<file path="src/rtl/azadi_wb_ctrl_pkg.sv">
// Shared definitions for the azadi_wb_ctrl block: register offsets, bit indices,
// CPB floor, reset-sequencer states and byte-merge / clamp helpers.
package azadi_wb_ctrl_pkg;

    localparam logic [7:0] REG_CTRL    = 8'h00;
    localparam logic [7:0] REG_CPB     = 8'h04;
    localparam logic [7:0] REG_STATUS  = 8'h08;
    localparam logic [7:0] REG_SCRATCH = 8'h0C;

    localparam int CTRL_SOFT_RST   = 0;
    localparam int CTRL_PROG_FORCE = 1;
    localparam int CTRL_PROG_MASK  = 2;
    localparam int CTRL_IRQ_EN     = 3;

    localparam int STAT_IN_RESET  = 0;
    localparam int STAT_PROG_SYNC = 1;
    localparam int STAT_PROG_EDGE = 2;

    localparam logic [15:0] CPB_MIN = 16'd16;

    typedef enum logic {
        ST_ASSERT = 1'b0,
        ST_RUN    = 1'b1
    } rst_state_e;

    function automatic logic [31:0] merge_bytes(input logic [31:0] old_val,
                                                input logic [31:0] new_val,
                                                input logic [3:0]  sel);
        logic [31:0] r;
        r = old_val;
        for (int i = 0; i < 4; i++) begin
            if (sel[i]) r[8*i +: 8] = new_val[8*i +: 8];
        end
        return r;
    endfunction

    function automatic logic [15:0] clamp_cpb(input logic [15:0] v);
        return (v < CPB_MIN) ? CPB_MIN : v;
    endfunction

endpackage

</file>
<file path="src/rtl/azadi_wb_ctrl_if.sv">
// Wishbone classic slave bundle for azadi_wb_ctrl; master drives controls, slave answers.
interface azadi_wb_ctrl_if;
    logic        wbs_cyc_i;
    logic        wbs_stb_i;
    logic        wbs_we_i;
    logic [3:0]  wbs_sel_i;
    logic [31:0] wbs_adr_i;
    logic [31:0] wbs_dat_i;
    logic        wbs_ack_o;
    logic [31:0] wbs_dat_o;

    modport master (
        output wbs_cyc_i, wbs_stb_i, wbs_we_i, wbs_sel_i, wbs_adr_i, wbs_dat_i,
        input  wbs_ack_o, wbs_dat_o
    );

    modport slave (
        input  wbs_cyc_i, wbs_stb_i, wbs_we_i, wbs_sel_i, wbs_adr_i, wbs_dat_i,
        output wbs_ack_o, wbs_dat_o
    );
endinterface

</file>
<file path="src/rtl/azadi_wb_ctrl_prog_sync.sv">
// Two-flop synchronizer for the programming button with a one-cycle rising-edge pulse.
module azadi_wb_ctrl_prog_sync (
    input  logic clk_i,
    input  logic rst_ni,
    input  logic async_i,
    output logic sync_o,
    output logic rise_o
);
    logic [1:0] sync_q;
    logic       last_q;

    always_ff @(posedge clk_i) begin
        if (!rst_ni) begin
            sync_q <= 2'b00;
            last_q <= 1'b0;
        end else begin
            sync_q <= {sync_q[0], async_i};
            last_q <= sync_q[1];
        end
    end

    assign sync_o = sync_q[1];
    assign rise_o = sync_q[1] & ~last_q;
endmodule

</file>
<file path="src/rtl/azadi_wb_ctrl.sv">
// SoC management controller: Wishbone register file, SoC reset sequencer, UART divisor
// and programming-button interrupt. Optional macro LA_CPB_OVERRIDE_EN adds la_* override.
module azadi_wb_ctrl
    import azadi_wb_ctrl_pkg::*;
#(
    parameter logic [31:0] BASE_ADDR = 32'h3000_0000,
    parameter int          RST_HOLD  = 16,
    parameter logic [15:0] CPB_RESET = 16'd87
) (
    input  logic              clk_i,
    input  logic              rst_ni,
    azadi_wb_ctrl_if.slave    wb,
    input  logic              prog_i,
    output logic              prog_o,
    output logic              soc_rst_no,
    output logic [15:0]       clks_per_bit_o,
    output logic              irq_o
`ifdef LA_CPB_OVERRIDE_EN
    ,
    input  logic [15:0]       la_data_in,
    input  logic [15:0]       la_oenb
`endif
);
    localparam logic [15:0] HOLD_LAST = 16'(RST_HOLD - 1);

    rst_state_e  state_q, state_d;
    logic [15:0] cnt_q, cnt_d;
    logic        ack_q, ack_d;
    logic [31:0] rdata_q, rdata_d;
    logic        force_q, force_d;
    logic        mask_q, mask_d;
    logic        irq_en_q, irq_en_d;
    logic [15:0] cpb_q, cpb_d;
    logic [31:0] scratch_q, scratch_d;
    logic        prog_edge_q, prog_edge_d;
    logic        irq_q, irq_d;
    logic [15:0] cpb_out_q, cpb_out_d;

    logic        prog_sync, prog_rise;
    logic        in_win, access, wr, rd, soft_rst, edge_clr;
    logic [7:0]  off;
    logic [15:0] cpb_src;

    azadi_wb_ctrl_prog_sync u_prog_sync (
        .clk_i   (clk_i),
        .rst_ni  (rst_ni),
        .async_i (prog_i),
        .sync_o  (prog_sync),
        .rise_o  (prog_rise)
    );

    assign in_win   = (wb.wbs_adr_i[31:8] == BASE_ADDR[31:8]);
    assign off      = wb.wbs_adr_i[7:0];
    assign access   = wb.wbs_cyc_i & wb.wbs_stb_i & ~ack_q & in_win;
    assign wr       = access & wb.wbs_we_i;
    assign rd       = access & ~wb.wbs_we_i;
    assign soft_rst = wr && (off == REG_CTRL) && wb.wbs_sel_i[0] && wb.wbs_dat_i[CTRL_SOFT_RST];
    assign edge_clr = wr && (off == REG_STATUS) && wb.wbs_sel_i[0] && wb.wbs_dat_i[STAT_PROG_EDGE];

`ifdef LA_CPB_OVERRIDE_EN
    assign cpb_src = (la_oenb == 16'h0000) ? clamp_cpb(la_data_in) : cpb_q;
`else
    assign cpb_src = cpb_q;
`endif

    // Reset sequencer next state
    always_comb begin
        state_d = state_q;
        cnt_d   = cnt_q;
        case (state_q)
            ST_ASSERT: begin
                if (soft_rst) begin
                    cnt_d = 16'd0;
                end else if (cnt_q == HOLD_LAST) begin
                    state_d = ST_RUN;
                    cnt_d   = 16'd0;
                end else begin
                    cnt_d = cnt_q + 16'd1;
                end
            end
            ST_RUN: begin
                if (soft_rst) begin
                    state_d = ST_ASSERT;
                    cnt_d   = 16'd0;
                end
            end
        endcase
    end

    always_ff @(posedge clk_i) begin
        if (!rst_ni) begin
            state_q <= ST_ASSERT;
            cnt_q   <= 16'd0;
        end else begin
            state_q <= state_d;
            cnt_q   <= cnt_d;
        end
    end

    // Register file, bus response and interrupt next state
    always_comb begin
        ack_d       = access;
        rdata_d     = 32'h0;
        force_d     = force_q;
        mask_d      = mask_q;
        irq_en_d    = irq_en_q;
        cpb_d       = cpb_q;
        scratch_d   = scratch_q;
        prog_edge_d = prog_rise | (prog_edge_q & ~edge_clr);
        irq_d       = prog_edge_q & irq_en_q;
        cpb_out_d   = (state_q == ST_ASSERT) ? cpb_src : cpb_out_q;

        if (wr) begin
            case (off)
                REG_CTRL: begin
                    if (wb.wbs_sel_i[0]) begin
                        force_d  = wb.wbs_dat_i[CTRL_PROG_FORCE];
                        mask_d   = wb.wbs_dat_i[CTRL_PROG_MASK];
                        irq_en_d = wb.wbs_dat_i[CTRL_IRQ_EN];
                    end
                end
                REG_CPB: begin
                    cpb_d = clamp_cpb({wb.wbs_sel_i[1] ? wb.wbs_dat_i[15:8] : cpb_q[15:8],
                                       wb.wbs_sel_i[0] ? wb.wbs_dat_i[7:0]  : cpb_q[7:0]});
                end
                REG_SCRATCH: scratch_d = merge_bytes(scratch_q, wb.wbs_dat_i, wb.wbs_sel_i);
                default: ;
            endcase
        end

        if (rd) begin
            case (off)
                REG_CTRL:    rdata_d = {28'h0, irq_en_q, mask_q, force_q, 1'b0};
                REG_CPB:     rdata_d = {16'h0, cpb_q};
                REG_STATUS:  rdata_d = {29'h0, prog_edge_q, prog_sync, state_q == ST_ASSERT};
                REG_SCRATCH: rdata_d = scratch_q;
                default:     rdata_d = 32'h0;
            endcase
        end
    end

    always_ff @(posedge clk_i) begin
        if (!rst_ni) begin
            ack_q       <= 1'b0;
            rdata_q     <= 32'h0;
            force_q     <= 1'b0;
            mask_q      <= 1'b0;
            irq_en_q    <= 1'b0;
            cpb_q       <= CPB_RESET;
            scratch_q   <= 32'h0;
            prog_edge_q <= 1'b0;
            irq_q       <= 1'b0;
            cpb_out_q   <= CPB_RESET;
        end else begin
            ack_q       <= ack_d;
            rdata_q     <= rdata_d;
            force_q     <= force_d;
            mask_q      <= mask_d;
            irq_en_q    <= irq_en_d;
            cpb_q       <= cpb_d;
            scratch_q   <= scratch_d;
            prog_edge_q <= prog_edge_d;
            irq_q       <= irq_d;
            cpb_out_q   <= cpb_out_d;
        end
    end

    assign wb.wbs_ack_o   = ack_q;
    assign wb.wbs_dat_o   = rdata_q;
    assign soc_rst_no     = (state_q == ST_RUN);
    assign prog_o         = force_q | (prog_sync & ~mask_q);
    assign clks_per_bit_o = cpb_out_q;
    assign irq_o          = irq_q;
endmodule
</file>
<file path="src/flat_wrapper.sv">
// flat-port wrapper written by rule: the top's interface ports become plain ports
module azadi_wb_ctrl_flat import azadi_wb_ctrl_pkg::*;
#(
    parameter logic [31:0] BASE_ADDR = 32'h3000_0000,
    parameter int          RST_HOLD  = 16,
    parameter logic [15:0] CPB_RESET = 16'd87
)
  (clk_i, rst_ni, prog_i, prog_o, soc_rst_no, clks_per_bit_o, irq_o, wb_wbs_cyc_i, wb_wbs_stb_i, wb_wbs_we_i, wb_wbs_sel_i, wb_wbs_adr_i, wb_wbs_dat_i, wb_wbs_ack_o, wb_wbs_dat_o);
  azadi_wb_ctrl_if wb_i ();
  input  logic clk_i;
  input  logic rst_ni;
  input  logic prog_i;
  output logic prog_o;
  output logic soc_rst_no;
  output logic [15:0] clks_per_bit_o;
  output logic irq_o;
  input wire logic [$bits(wb_i.wbs_cyc_i)-1:0] wb_wbs_cyc_i;
  input wire logic [$bits(wb_i.wbs_stb_i)-1:0] wb_wbs_stb_i;
  input wire logic [$bits(wb_i.wbs_we_i)-1:0] wb_wbs_we_i;
  input wire logic [$bits(wb_i.wbs_sel_i)-1:0] wb_wbs_sel_i;
  input wire logic [$bits(wb_i.wbs_adr_i)-1:0] wb_wbs_adr_i;
  input wire logic [$bits(wb_i.wbs_dat_i)-1:0] wb_wbs_dat_i;
  output wire logic [$bits(wb_i.wbs_ack_o)-1:0] wb_wbs_ack_o;
  output wire logic [$bits(wb_i.wbs_dat_o)-1:0] wb_wbs_dat_o;
  assign wb_i.wbs_cyc_i = wb_wbs_cyc_i;
  assign wb_i.wbs_stb_i = wb_wbs_stb_i;
  assign wb_i.wbs_we_i = wb_wbs_we_i;
  assign wb_i.wbs_sel_i = wb_wbs_sel_i;
  assign wb_i.wbs_adr_i = wb_wbs_adr_i;
  assign wb_i.wbs_dat_i = wb_wbs_dat_i;
  assign wb_wbs_ack_o = wb_i.wbs_ack_o;
  assign wb_wbs_dat_o = wb_i.wbs_dat_o;
  azadi_wb_ctrl #(.BASE_ADDR(BASE_ADDR), .RST_HOLD(RST_HOLD), .CPB_RESET(CPB_RESET)) u_core (.clk_i(clk_i), .rst_ni(rst_ni), .wb(wb_i), .prog_i(prog_i), .prog_o(prog_o), .soc_rst_no(soc_rst_no), .clks_per_bit_o(clks_per_bit_o), .irq_o(irq_o));
endmodule
</file>
<file path="config.mk">
export PLATFORM = ihp-sg13g2
export DESIGN_NAME = azadi_wb_ctrl_flat
export DESIGN_NICKNAME = d
export VERILOG_FILES = /design/src/rtl/azadi_wb_ctrl_pkg.sv /design/src/rtl/azadi_wb_ctrl_if.sv /design/src/rtl/azadi_wb_ctrl_prog_sync.sv /design/src/rtl/azadi_wb_ctrl.sv /design/src/flat_wrapper.sv
export SDC_FILE = /design/constraint.sdc
export NUM_CORES = 1
export LEC_CHECK = 0
export BUFFER_PORTS_ARGS = -buffer_cell sg13g2_buf_4
export CAP_MARGIN = 20
export CORE_ASPECT_RATIO = 1.5
export CORE_MARGIN = 20
export CORE_UTILIZATION = 50
export CTS_CLUSTER_SIZE = 6
export DETAILED_ROUTE_END_ITERATION = 12
export PLACE_DENSITY = 0.76
export SYNTH_ARGS = -nofsm -noshare
export SYNTH_HDL_FRONTEND = slang
export SYNTH_SLANG_ARGS = --single-unit
</file>
<file path="constraint.sdc">
create_clock -name clk_i -period 2.22 [get_ports clk_i]
set_clock_uncertainty 0.05 [all_clocks]
set_input_delay 0.222 -clock clk_i [delete_from_list [all_inputs] [get_ports clk_i]]
set_output_delay 0.222 -clock clk_i [all_outputs]
set_load 0.05 [all_outputs]
</file>
==> results.py <==
metrics = {
    "clocking": {
        "clk_latency_ps": 360,
        "clkTransAtPathRegs_ps": 30,
        "htree_levels": 5,
        "cts_root_buffer": "buf_8",
        "clockBufferDepth": 3,
        "cts_setup_buffers": 0,
        "cts_resized": 0,
        "clock-sinks": 122,
        "numCtsBuffers": 49,
        "cts_tree": "done",
    },
    "route": {
        "top_layer": "Metal4",
        "avgRoutedWirePerCell_um": 25.2,
        "drt_first_pass_iters": 4,
        "num_vias": 4310,
        "antenna_left": 0,
        "wirelength_mm": 20.7,
        "via_per_inst": 5.26,
        "drt_iter0_drc": 188,
        "dr_wl_metal3_mm": 8.31,
        "wl_metal2_mm": 11.9,
        "wl_metal4_um": 514,
        "drc": 0,
    },
    "global_route": {
        "overflow": 0,
        "gr-usage-all-layers": 0.0879,
        "antenna_found_initial": 0,
        "grt_pass1_vias": 4534,
        "grt_max_degree": 17,
        "grt_pass1_wl_mm": 32.0,
    },
    "pwr": {
        "switching_share": 0.150,
        "ir_worst_vdd_uv": 6180,
        "switchingPower_uw": 917,
        "seqPwrFrac": 0.486,
        "total_power_mw": 6.11,
        "pwr-share-clk": 0.486,
        "intPower_mw": 5.19,
        "total_leakage_power_nw": 442,
        "comb_power_share": 0.028,
        "power_density_nw_per_um2": 427,
    },
    "yosys": {
        "syn_area_per_cell_um2": 19.6,
        "yosysSeqAreaShare": 0.600,
        "ys_seq_elements": 122,
        "ys_types": 33,
        "syn-instance-count": 508,
        "synth_warnings": 1,
        "netlist_area_um2": 9970,
    },
    "sta": {
        "setup_viol": 0,
        "drv_slew": 0,
        "setup_slack_ps": 485,
        "hold_violations": 0,
        "rsz0062_at_grt": "false",
        "setup_tns_ps": 0,
        "fmax_ghz": 0.577,
        "worst_pin_slew_ps": 363,
        "layout_min_cycle_time_ps": 1730,
        "holdWs_ps": 10.8,
        "fin_crit_sh": 0.781,
        "relSlewSlack": 0.855,
        "drv_fanout": 1,
    },
    "floorplan": {
        "die_area_um2": 33100,
        "initial_core_util": 0.511,
        "rows": 45,
        "ios": 126,
        "fp.coreArea_um2": 19500,
        "die_y_um": 213,
        "die_w_um": 155,
        "tap_cells": 0,
    },
    "run_status": {
        "violations": "max-fanout violations",
        "status": "finished with violations",
    },
    "placed_design": {
        "dp.cells": 756,
        "io_buffers": 125,
        "dpl_worst_slack_ps": 380,
        "placed_cell_area_um2": 12600,
        "dp_hpwl_mm": 16.1,
        "gp_congestion": 0.614,
    },
    "min_path": {
        "min_path_cells": 3,
        "hold_path.class": "in2reg",
        "worst_hold_path.endpoint": "u_core.cpb_q[4]",
        "hold_start": "wb_wbs_dat_i[4]",
    },
    "cells_and_area": {
        "postLayoutCellArea_um2": 14300,
        "drive_gt1_frac": 0.224,
        "antenna_cells": 0,
        "finalNonFillerCells": 820,
        "fin_util": 0.733,
        "syn_to_final_growth_pct": 43.5,
        "finalNetCount": 890,
    },
    "setup_path": {
        "worstSetupStartpointType": "register",
        "cp.required_ps": 2410,
        "end_kind": "register",
        "worstRegToRegCells": 7,
        "cpMaxStageDelayCell": "nand4_1",
        "cpPeakStageDelay_ps": 350,
        "critPathKind": "reg2reg",
        "reg2reg_from": "u_core.wb.wbs_ack_o",
        "r2r_slack_ps": 490,
        "cp_common_cell": "nand4_1",
        "cp_max_fo": 8,
        "path_cells": "nor2b_1 -> nand4_1 -> nor3_2 -> nand4_1 -> buf_1 -> mux2_1 -> and2_1",
        "r2r_end": "u_core.scratch_q[1]",
        "critPathArrivalTime_ps": 1920,
    },
    "run": {
        "max_cap_violations": 0,
    },
}
## repair_timing
action                                  in CTS  in global routing
endpoints found under the setup margin       0                  0
hold buffers                                 9                  0
endpoints found under the hold margin        9                  0
## layer usage
| metal | vias to the layer above | track usage |
|---|---|---|
| Metal1 | 2316 | - |
| Metal2 | 1900 | 0.241 |
| Metal3 | 94 | 0.125 |
| Metal4 | 0 | 0 |
| Metal5 | - | 0 |
## area by class of cell
type,count,area [um2]
clock buffer,49,1500
clock inverter,6,32.7
fill,849,5210
inverter,13,70.8
multi-input combinational,340,3630
sequential,122,5980
tie,122,885
timing repair buffer,168,2210
## cells in the mapped netlist (all sizes together)
master / number / area (um2)
xnor2: 7 / 102
nor2b: 10 / 98.0
nand3: 14 / 127
nand2: 51 / 374
nor4: 12 / 185
a22oi: 15 / 163
tiehi: 1 / 7.26
and4: 3 / 43.5
a21o: 7 / 88.9
or4: 1 / 14.5
mux4: 2 / 76.2
and2: 57 / 517
and3: 3 / 38.1
o21ai: 8 / 72.6
nor2: 47 / 341
nor3: 8 / 87.1
nand2b: 8 / 72.6
or3: 1 / 12.7
a21oi: 23 / 209
xor2: 7 / 102
mux2: 41 / 744
nand4: 13 / 142
buf: 32 / 285
dfrbpq: 122 / 5980
inv: 13 / 70.8
or2: 2 / 18.1
## kinds of logic (layout without fill, tap and decap cells)
group | after synthesis | in the layout | share of synthesized area
AND/OR/NAND/NOR | 230 | 230 | 0.208
flip-flops | 122 | 122 | 0.600
AO/OA/AOI/OAI | 53 | 53 | 0.0535
buffers and inverters | 45 | 236 | 0.0357
multiplexers | 43 | 43 | 0.0823
XOR/XNOR | 14 | 14 | 0.0204
other | 1 | 122 | 0.000728
## worst max-delay path by stage
stage | from | endpoint | slack [ps] | cells after the start
2_1_floorplan | u_core.wb.wbs_ack_o | u_core.cnt_q[6] | 710 | 9
3_3_place_gp | wb_wbs_adr_i[29] | u_core.scratch_q[1] | 460 | 8
3_5_place_dp | wb_wbs_adr_i[27] | u_core.scratch_q[1] | 380 | 8
4_1_cts | u_core.wb.wbs_ack_o | u_core.scratch_q[1] | 500 | 7
5_1_grt | u_core.wb.wbs_ack_o | u_core.scratch_q[1] | 330 | 7
6_report | u_core.wb.wbs_ack_o | u_core.scratch_q[1] | 490 | 7
## registers in the layout (all words and copies together) (netlist names)
signal,count
u_core.scratch_q,32
u_core.wb.wbs_dat_o,32
u_core.clks_per_bit_o,16
u_core.cnt_q,16
u_core.cpb_q,16
u_core.u_prog_sync.sync_q,2
u_core.force_q,1
u_core.irq_en_q,1
u_core.irq_o,1
u_core.mask_q,1
u_core.prog_edge_q,1
u_core.soc_rst_no,1
u_core.u_prog_sync.last_q,1
u_core.wb.wbs_ack_o,1
## power groups by stage
stage	Combinational, mW	Clock (mW)	Sequential [mW]
global placement	0.155	0	2.99
global route	0.189	3.12	2.97
floorplan	0.0687	0	2.99
CTS	0.168	3.00	2.97
finish	0.173	2.97	2.97
detailed placement	0.157	0	2.99
## critical path: cells and delay by family, from the launching register on
family	cells	cell delay, ps
buf+inv	1	210
simple gates	5	1000
flops	1	190
mux	1	160
## cells in the final DEF, fill, tap and decap left out, types with 5 or more instances in the layout
| master | instances |
|---|---|
| and2_1 | 57 |
| xor2_1 | 7 |
| nor4_1 | 7 |
| inv_1 | 19 |
| nand2_1 | 50 |
| buf_1 | 34 |
| mux2_1 | 41 |
| tiehi | 122 |
| buf_16 | 16 |
| dfrbpq_1 | 122 |
| a21oi_1 | 23 |
| nor2_1 | 47 |
| nand2b_1 | 8 |
| nor2b_1 | 8 |
| nand3_1 | 14 |
| buf_8 | 33 |
| o21ai_1 | 8 |
| xnor2_1 | 7 |
| nor3_1 | 6 |
| nor4_2 | 5 |
| nand4_1 | 13 |
| a22oi_1 | 15 |
| a21o_1 | 7 |
| buf_4 | 125 |
| dlygate4sd3_1 | 9 |
No activity file was read; power rests on OpenSTA's default activity.
